===== src/rtl/pe_cnt_rpt.sv =====
// Run-level reporter: brackets a run by sys_start/sys_done edges, drains, then
// snapshots pe_cnt and the run length into one report per run over valid/ready.
module pe_cnt_rpt #(
    parameter int unsigned CNT_W     = 32,
    parameter int unsigned CYC_W     = 40,
    parameter int unsigned DRAIN_CYC = 2
) (
    input  logic             clk,
    input  logic             rst_n,
    input  logic             sys_start,
    input  logic             sys_done,
    input  logic [CNT_W-1:0] pe_cnt,
    output logic             rpt_vld,
    input  logic             rpt_rdy,
    output logic [CNT_W-1:0] rpt_pe_cnt,
    output logic [CYC_W-1:0] rpt_cyc,
    output logic             rpt_ovf,
    output logic             rpt_late,
    output logic [7:0]       run_id,
    output logic             busy
);

    localparam int unsigned DCNT_W = 4;

    typedef enum logic [1:0] {
        IDLE   = 2'd0,
        RUN    = 2'd1,
        DRAIN  = 2'd2,
        REPORT = 2'd3
    } state_t;

    state_t             state;
    logic               start_q;
    logic               done_q;
    logic               start_e;
    logic               done_e;
    logic [CYC_W-1:0]   cyc;
    logic [CYC_W-1:0]   cyc_inc;
    logic               ovf;
    logic [DCNT_W-1:0]  dcnt;
    logic               pend;
    logic               late;

    // Edge qualifiers reset high so a level already asserted at reset release is not an edge.
    assign start_e = sys_start & ~start_q;
    assign done_e  = sys_done & ~done_q;
    assign cyc_inc = cyc + CYC_W'(1);

    always_ff @(posedge clk or negedge rst_n) begin
        if (!rst_n) begin
            state      <= IDLE;
            start_q    <= 1'b1;
            done_q     <= 1'b1;
            cyc        <= '0;
            ovf        <= 1'b0;
            dcnt       <= '0;
            pend       <= 1'b0;
            late       <= 1'b0;
            rpt_vld    <= 1'b0;
            rpt_pe_cnt <= '0;
            rpt_cyc    <= '0;
            rpt_ovf    <= 1'b0;
            rpt_late   <= 1'b0;
            run_id     <= '0;
            busy       <= 1'b0;
        end else begin
            start_q <= sys_start;
            done_q  <= sys_done;
            case (state)
                IDLE: begin
                    if (start_e) begin
                        state <= RUN;
                        busy  <= 1'b1;
                        cyc   <= '0;
                        ovf   <= 1'b0;
                    end
                end
                RUN: begin
                    if (start_e) begin
                        cyc <= '0;
                        ovf <= 1'b0;
                    end else begin
                        // Saturating run-length count; ovf latches once all-ones is reached.
                        if (cyc != {CYC_W{1'b1}}) begin
                            cyc <= cyc_inc;
                            if (cyc_inc == {CYC_W{1'b1}}) begin
                                ovf <= 1'b1;
                            end
                        end
                        if (done_e) begin
                            state <= DRAIN;
                            dcnt  <= DCNT_W'(DRAIN_CYC);
                        end
                    end
                end
                DRAIN: begin
                    if (start_e) begin
                        state <= RUN;
                        cyc   <= '0;
                        ovf   <= 1'b0;
                    end else begin
                        dcnt <= dcnt - DCNT_W'(1);
                        if (dcnt == DCNT_W'(1)) begin
                            rpt_pe_cnt <= pe_cnt;
                            rpt_cyc    <= cyc;
                            rpt_ovf    <= ovf;
                            rpt_late   <= late;
                            rpt_vld    <= 1'b1;
                            state      <= REPORT;
                        end
                    end
                end
                REPORT: begin
                    if (rpt_vld && rpt_rdy) begin
                        rpt_vld <= 1'b0;
                        run_id  <= run_id + 8'd1;
                        // A start seen on the handshake edge itself is treated as pending too.
                        if (pend || start_e) begin
                            state <= RUN;
                            cyc   <= '0;
                            ovf   <= 1'b0;
                            late  <= 1'b1;
                            pend  <= 1'b0;
                        end else begin
                            state <= IDLE;
                            busy  <= 1'b0;
                            late  <= 1'b0;
                        end
                    end else if (start_e) begin
                        pend <= 1'b1;
                    end
                end
                default: begin
                    state <= IDLE;
                    busy  <= 1'b0;
                end
            endcase
        end
    end

endmodule

===== config.mk =====
export PLATFORM = asap7
export DESIGN_NAME = pe_cnt_rpt
export DESIGN_NICKNAME = d
export VERILOG_FILES = /design/src/rtl/pe_cnt_rpt.sv
export SDC_FILE = /design/constraint.sdc
export NUM_CORES = 1
export LEC_CHECK = 0
export BUFFER_PORTS_ARGS = -buffer_cell BUFx2_ASAP7_75t_R
export CAP_MARGIN = 10
export CORE_AREA = 1.2 1.2 15.5 15.7
export CORNER = TC
export CTS_CLUSTER_SIZE = 28
export DETAILED_ROUTE_END_ITERATION = 12
export DIE_AREA = 0 0 16.7 16.9
export PLACE_DENSITY = 0.82
export SLEW_MARGIN = 20
export SYNTH_ARGS = -nofsm -noshare
export SYNTH_HDL_FRONTEND = slang
export SYNTH_SLANG_ARGS = --single-unit
export TNS_END_PERCENT = 30

===== constraint.sdc =====
# times in ps, capacitances in fF
create_clock -name clk -period 428 [get_ports clk]
set_input_delay 42.8 -clock clk [delete_from_list [all_inputs] [get_ports clk]]
set_output_delay 42.8 -clock clk [all_outputs]
set_load 1 [all_outputs]

======== Word level (Yosys, flattened, before mapping) ========
Cells that the tools add are included.
storage, ports and cells
  bits in registers ....................... 135
  bits of input ports ..................... 37
  output and inout bits ................... 84
  logic and storage cells ................. 94
cells by class
  add/subtract/negate cells ............... 3
  eq/ne operators ......................... 19
  mux-type cells .......................... 35
  bitwise gates (word level) .............. 5
  reductions and logical operators ........ 17
operators with widths
  operator                 count
  $mux W40                 5
  $pmux W40 S3             1
  $add A40 B1 Y40 const B  1
  $eq A40 B40 Y1 const B   1
  $ne A40 B40 Y1 const B   1
  $ne A2 B2 Y1 const B     8
  $reduce_and A4 Y1        4
  $mux W1                  15
  $mux W2                  6
  $mux W4                  3
  $reduce_and A5 Y1        2
  $ne A3 B3 Y1 const B     3
  $add A8 B1 Y8 const B    1
  $pmux W2 S4              1
  $pmux W4 S2              1
  $reduce_bool A2 Y1       4
  $reduce_and A3 Y1        2
  $eq A2 B2 Y1 const B     2
  $eq A4 B1 Y1 const B     1
  $ne A2 B1 Y1 const B     2
  $pmux W1 S2              2
  $sub A4 B1 Y4 const B    1
  $not A1 Y1               3
  $pmux W1 S3              1
  other kinds (7)          8

======== Logic depth before layout (Yosys ltp) ========
Gate-level depths: netlist of the first run.
  depth in word-level cells ............... 6
  gate-level depth with buffers ........... 11
  gate-level depth less buffers ........... 7

======== Worst setup path before layout of the first run ========
OpenSTA, ideal clock, no wires.
  path kind ............................... register to register
  start point ............................. reg cyc[2]
  end point ............................... reg ovf
  library setup time ...................... 24.3 ps
  arrival time ............................ 382.9 ps
  path slack .............................. 20.8 ps
  cell stages (with the launch flop) ...... 11
  path buffers ............................ 3
  cells stage by stage .................... DFFASRHQNx1 -> BUFx6f -> OR4x2 -> OR4x1 -> BUFx6f -> OR3x1 -> BUFx6f -> OA21x2 -> OR5x1 -> OR5x1 -> OAI21x1
on the way
  word-level cells in the longest chain between the ends .. 4
ends and longest elaborated chain
  what                           RTL line  text
  start, declared                37        logic [CYC_W-1:0] cyc;
  start signal, assigned         85        cyc <= cyc_inc;
  $add A40 B1 Y40                47        assign cyc_inc = cyc + CYC_W'(1);
  $eq A40 B40 Y1                 86        if (cyc_inc == {CYC_W{1'b1}}) begin
  $ne A3 B3 Y1 (no line)         n/a
  $reduce_and A5 Y1 (no line) *  n/a
  end signal, assigned           55        ovf <= 1'b0;
  end signal, assigned           87        ovf <= 1'b1;
  end signal, assigned           100       ovf <= 1'b0;
  end, declared                  39        logic ovf;
Mark *: on every way between the ends. The rest lies on a longest branch, timed or not.
A chain may end at the register's enable or synchronous reset.

======== Final worst setup path of the first run ========
  start point ............................. reg cyc[3]
  end point ............................... reg cyc[34]
on the way
  word-level cells in the longest chain between the ends .. 4
ends and longest elaborated chain
  what             RTL line  text
  $add A40 B1 Y40  47
  $mux W40         84        if (cyc != {CYC_W{1'b1}}) begin
  $mux W40         79        if (start_e) begin
  $pmux W40 S3     69        case (state)
Parallel ways exist; a longest one is shown, timed or not. The select of a mux whose other input is x is not followed.

==> results of run 1 <==
layout make-up:
class                           instances  area, um2
Tie cell                              135      5.905
Clock inverter                         11      1.064
Multi-Input combinational cell        410      41.19
Inverter                               97      4.243
Tap cell                              106      3.091
Fill cell                            1072      77.01
Sequential cell                       135      51.18
Clock buffer                           21      4.155
Timing Repair Buffer                  206      16.17
cells by family (layout without fill, tap and decap cells):
family | Yosys count | count (layout) | synth area share
other | 1 | 135 | 0.0004354
AO/OA/AOI/OAI | 181 | 181 | 0.1909
flip-flops | 135 | 135 | 0.5094
XOR/XNOR | 16 | 16 | 0.02554
buffers and inverters | 143 | 335 | 0.08012
AND/OR/NAND/NOR | 213 | 213 | 0.1936
flip-flops by register name, summed over array words and instances (netlist names):
name / flops
busy: 1
cyc: 40
dcnt: 4
done_q: 1
late: 1
ovf: 1
pend: 1
rpt_cyc: 40
rpt_late: 1
rpt_ovf: 1
rpt_pe_cnt: 32
rpt_vld: 1
run_id: 8
start_q: 1
state: 2
layer usage:
layer,vias to the layer above,GRT usage,wire (um)
M3,570,0.1829,1062
M5,0,0.02731,95
M6,0,0,0
M1,2795,-,-
M2,4130,0.2174,783
M4,113,0.02819,231
M7,-,0,0
power by group through the flow:
| stage | sequential [mW] | clock (mW) | combinational [mW] |
|---|---|---|---|
| floorplan | 0.253 | 0 | 0.00954 |
| global placement | 0.253 | 0 | 0.0233 |
| detailed placement | 0.253 | 0 | 0.0235 |
| CTS | 0.247 | 0.382 | 0.0299 |
| global route | 0.247 | 0.394 | 0.0342 |
| finish | 0.247 | 0.379 | 0.0319 |
cell usage after synthesis (all sizes together), types with 2 or more instances:
cell type,count,area (um2)
OR2,15,1.312
OR5,14,1.633
AOI21,9,1.050
OA21,75,7.655
AND3,38,3.324
AND2,16,1.400
OAI21,23,2.683
AO221,3,0.4374
DFFASRHQN,135,51.18
OAI22,17,2.479
AND4,2,0.2041
BUF,46,3.805
OR4,25,2.566
NAND2,59,5.161
XNOR2,15,2.406
OR3,31,2.712
AO21,53,4.636
NOR2,13,1.137
INV,97,4.243
worst max path at each step:
| stage | startpoint | to | slack (ps) | depth (start not counted) |
|---|---|---|---|---|
| floorplan | cyc[2]$_DFFE_PN0P_ | ovf$_DFFE_PN0P_ | 21 | 10 |
| global placement | cyc[11]$_DFFE_PN0P_ | ovf$_DFFE_PN0P_ | 41 | 7 |
| detailed placement | cyc[11]$_DFFE_PN0P_ | ovf$_DFFE_PN0P_ | 36 | 7 |
| CTS | cyc[3]$_DFFE_PN0P_ | cyc[34]$_DFFE_PN0P_ | 35 | 7 |
| global route | cyc[3]$_DFFE_PN0P_ | cyc[26]$_DFFE_PN0P_ | 25 | 7 |
| finish | cyc[3]$_DFFE_PN0P_ | cyc[34]$_DFFE_PN0P_ | 31 | 7 |
stage by stage:
stage	cell area [um2]	hold WS, ps	util	worst slack, ps	power, mW
2_1_floorplan	106.3	16.13	-	20.80	0.2628
3_3_place_gp	118.3	49.46	0.5801	41.16	0.2767
3_5_place_dp	118.3	49.31	0.5801	36.13	0.2768
4_1_cts	126.5	1.608	0.6200	34.85	0.6596
5_1_grt	127.0	1.172	0.6225	25.02	0.6748
6_report	127.0	3.512	0.6225	31.47	0.6577
cells in the final DEF (no fill, tap or decap), types with 13 or more instances in the layout:
cell / count
AND2x2: 16
AND3x1: 38
AO21x1: 53
BUFx10: 19
BUFx2: 160
BUFx3: 42
DFFASRHQNx1: 135
INVx1: 97
NAND2x1: 59
NOR2x1: 13
OA21x2: 75
OAI21x1: 23
OAI22x1: 17
OR2x2: 15
OR3x1: 31
OR4x1: 24
OR5x1: 14
TIEHIx1: 135
XNOR2x2: 15
worst max-delay path, stage by stage (launching register included):
cell         delay [ps]
DFFASRHQNx1          61
OR4x2                61
OR4x1                56
OR3x1                41
OR3x1                41
AND2x2               45
BUFx3                43
OAI22x1              18
==> flow_metrics.tcl, run 1 <==
set metrics [dict create \
    critPathMaxFanout 12 \
    clk_pin_slew_ps 16 \
    hold_depth 3 \
    routedWlPerCell_um 1.938 \
    antenna_cells 0 \
    synthArstFlopShare 1.000 \
    final_max_slew_viol_count 0 \
    setup_viol 0 \
    vias 7608 \
    die_y_um 16.90 \
    ctsHoldBuffers 40 \
    whs_endpoint "pend$_DFFE_PN0P_" \
    rr_startpoint "cyc[3]$_DFFE_PN0P_" \
    yosysUniqueCellTypes 26 \
    finClkSkew_ps 5.540 \
    ff2ff_setup_slack_ps 31 \
    hold_viol 0 \
    required_ps 488 \
    cts_htree_levels 4 \
    p_int_mw 0.4725 \
    cts_tree "built" \
    worst_slew_pin_slew_ps 141.9 \
    via_per_inst 6.787 \
    syn_inst 689 \
    grt_usage 0.09286 \
    netSwitchingPower_mw 0.1851 \
    synth_warnings 1 \
    drt_wl_total_mm 2.173 \
    rr_worst_depth 7 \
    dieArea_um2 282.2 \
    slew_headroom 0.5565 \
    worstSetupEndpointType "flip-flop" \
    clk_path_buf_depth 2 \
    timing.rr.end "cyc[34]$_DFFE_PN0P_" \
    cts_resized 0 \
    start_util 0.4924 \
    hold_class "in2reg" \
    core_um2 204.0 \
    maxCapViolCount 0 \
    synthesis.area_um2 100.5 \
    drtAntennaViolNets 0 \
    std_cell_rows 53 \
    switching_share 0.2814 \
    clock-sinks 135 \
    grt_max_degree 86 \
    postCtsSetupBuffers 0 \
    routabilityCongestion 0.5746 \
    fin_cells 1121 \
    ys_seq_elements 135 \
    first_pass_iters 4 \
    fin_crit_sh 0.9265 \
    clk_latency_ps 84 \
    cp-start-kind "flip-flop" \
    rsz0062_at_grt "no" \
    peakVddDrop_uv 3103 \
    ys_seq_area_frac 0.5094 \
    period_minus_slack_ps 396.5 \
    synth.avg_cell_area_um2 0.1458 \
    p_leak_nw 119.0 \
    drc 0 \
    pwr-share-seq 0.376 \
    grt_overflow 0 \
    power_density_mw_per_mm2 5179 \
    drtIter0Drc 175 \
    clock-root-buffer "BUFx4" \
    fp.dieW_um 16.70 \
    hpwl_mm 1.535 \
    drive_gt1_frac 0.3567 \
    status "finished, final reports clean" \
    portBuffers 120 \
    clock.fmax_mhz 2522 \
    path_class "reg2reg" \
    p_clk_frac 0.576 \
    tns_ps 0 \
    syn2layout_area_growth_pct 26.42 \
    hp-start "rpt_rdy" \
    io_pins 121 \
    comb_power_share 0.049 \
    grt_pass1_wl_mm 3.418 \
    dp_cells 1047 \
    cts_buffers 17 \
    nets 1039 \
    synth_ff_type "DFFASRHQNx1" \
    grt_pass1_vias 6899 \
    worst_ep_arrival_time_ps 457 \
]
(Power assumes the default switching activity.)
==> inputs of run 2 (changes only) <==
CORE_AREA = 1.2 1.2 12.4 23.7   (was 1.2 1.2 15.5 15.7)
DIE_AREA = 0 0 13.6 24.9   (was 0 0 16.7 16.9)
PLACE_DENSITY = 0.72   (was 0.82)
==> run 2 against run 1 <==
Against the previous run: the flow now finishes with violations (hold timing); hold slack lost 4.6 ps; register-to-register slack gained 2 ps; total power grew 19%; largest cell class unchanged.
==> flow_metrics.tcl, run 2 (synthesized netlist as in run 1, its figures left out) <==
set metrics [dict create \
    antenna_cells 0 \
    drtIter0Drc 212 \
    cts_buffers 17 \
    drc 0 \
    nets 1041 \
    place_ws_ps 34.05 \
    status "finished with violations" \
    period_minus_slack_ps 394.2 \
    cp-start-kind "flip-flop" \
    peakVddDrop_uv 5481 \
    finClkSkew_ps 6.645 \
    dp_cells 1111 \
    rsz0062_at_grt "no" \
    portBuffers 120 \
    ff2ff_setup_slack_ps 34 \
    clock-sinks 135 \
    grt_pass1_wl_mm 3.567 \
    clock-root-buffer "BUFx8" \
    core_um2 246.3 \
    rr_startpoint "cyc[11]$_DFFE_PN0P_" \
    hold_viol 4 \
    grt_overflow 0 \
    vias 7475 \
    clk_pin_slew_ps 13 \
    critPathMaxFanout 6 \
    slew_headroom 0.3400 \
    std_cell_rows 82 \
    clk_latency_ps 79 \
    drt_wl_total_mm 2.301 \
    postCtsSetupBuffers 0 \
    via_per_inst 6.329 \
    maxCapViolCount 0 \
    startpoint "cyc[11]$_DFFE_PN0P_" \
    top_regs "cyc x40, rpt_cyc x40, rpt_pe_cnt x32" \
    grt_usage 0.08313 \
    grt_pass1_vias 6813 \
    hpwl_mm 1.715 \
    rr_worst_depth 8 \
    hold_class "in2async" \
    cts_tree "built" \
    grt_max_degree 67 \
    worstSetupEndpointType "flip-flop" \
    worst_slew_pin_slew_ps 211.2 \
    clock.fmax_mhz 2537 \
    power_density_mw_per_mm2 5976 \
    required_ps 484 \
    setup_viol 0 \
    violations "hold timing" \
    start_util 0.4079 \
    path_class "reg2reg" \
    clk_path_buf_depth 2 \
    mostFrequentLayoutCell "BUFx2" \
    p_leak_nw 122.9 \
    die_y_um 24.90 \
    syn2layout_area_growth_pct 30.26 \
    worst_hold_slack_ps -1.059 \
    layout_common_cells "BUFx2, DFFASRHQNx1, TIEHIx1" \
    final_max_slew_viol_count 0 \
    layout_setup_ws_ps 33.78 \
    tns_ps 0 \
    io_pins 121 \
    final_util 0.5313 \
    worst_ep_arrival_time_ps 450 \
    cts_htree_levels 4 \
    first_pass_iters 4 \
    routabilityCongestion 0.6032 \
    fin_cells 1181 \
    timing.rr.end "ovf$_DFFE_PN0P_" \
    drive_gt1_frac 0.3579 \
    fin_crit_sh 0.9211 \
    routedWlPerCell_um 1.948 \
    dieArea_um2 338.6 \
    fp.dieW_um 13.60 \
    drtAntennaViolNets 0 \
    endpoint "ovf$_DFFE_PN0P_" \
]
[run 2: how the worst min path moves through the flow]
stage	from	to	slack (ps)	depth (start not counted)
6_report	rst_n	rpt_cyc[34]$_DFFE_PN0P_	-1	2
5_1_grt	pe_cnt[18]	rpt_pe_cnt[18]$_DFFE_PN0P_	0.3	3
4_1_cts	pe_cnt[18]	rpt_pe_cnt[18]$_DFFE_PN0P_	0.8	3
3_5_place_dp	sys_done	done_q$_DFF_PN1_	49	1
3_3_place_gp	sys_done	done_q$_DFF_PN1_	49	1
2_1_floorplan	rst_n	done_q$_DFF_PN1_	16	0
[run 2: what timing repair did]
| item | CTS | global route |
|---|---|---|
| gates resized for setup | 0 | 0 |
| endpoints found under the hold margin | 60 | 0 |
| hold buffers | 38 | 0 |
[run 2: area by class of cell]
cell class                 count  area [um2]
tap                          164       4.782
clock inverter                10       1.225
sequential                   135       51.18
multi-input combinational    410       41.19
timing repair buffer         208       16.10
inverter                      97       4.243
fill                        1266       115.4
clock buffer                  22       6.240
tie                          135       5.905
[run 2: stage by stage]
stage                     power [mW]  hold slack [ps]  area, um2
after floorplan               0.2628            16.13      106.3
after global placement        0.2770            49.31      120.6
after detailed placement      0.2772            49.47      120.6
after CTS                     0.7873           0.8484      130.9
after global routing          0.8014           0.3352      130.9
final                         0.7819           -1.059      130.9
[run 2: per-layer routing]
layer,wire [um],vias to the layer above,GRT usage,part of all wire
M7,5,-,0.001819,0.0022
M6,0,4,0,0
M5,85,4,0.03074,0.037
M4,199,73,0.02524,0.086
M3,1252,429,0.1834,0.54
M2,757,4166,0.1634,0.33
M1,-,2799,-,-
[run 2: power by group]
group	total, mW	leakage [nW]	switching, mW	internal, mW
clock network	0.504	11.0	0.184	0.320
logic	0.0302	89.4	0.0202	0.00994
registers	0.248	22.4	0.000171	0.248
total	0.782	123	0.204	0.578
[run 2: worst max-delay path: stages, from the launching register on]
cell and delay [ps]:
DFFASRHQNx1 80, OR4x1 51, OR4x1 42, OR3x1 43, BUFx3 29, XNOR2x2 29
OR4x1 42, OR4x1 41, OAI21x1 13
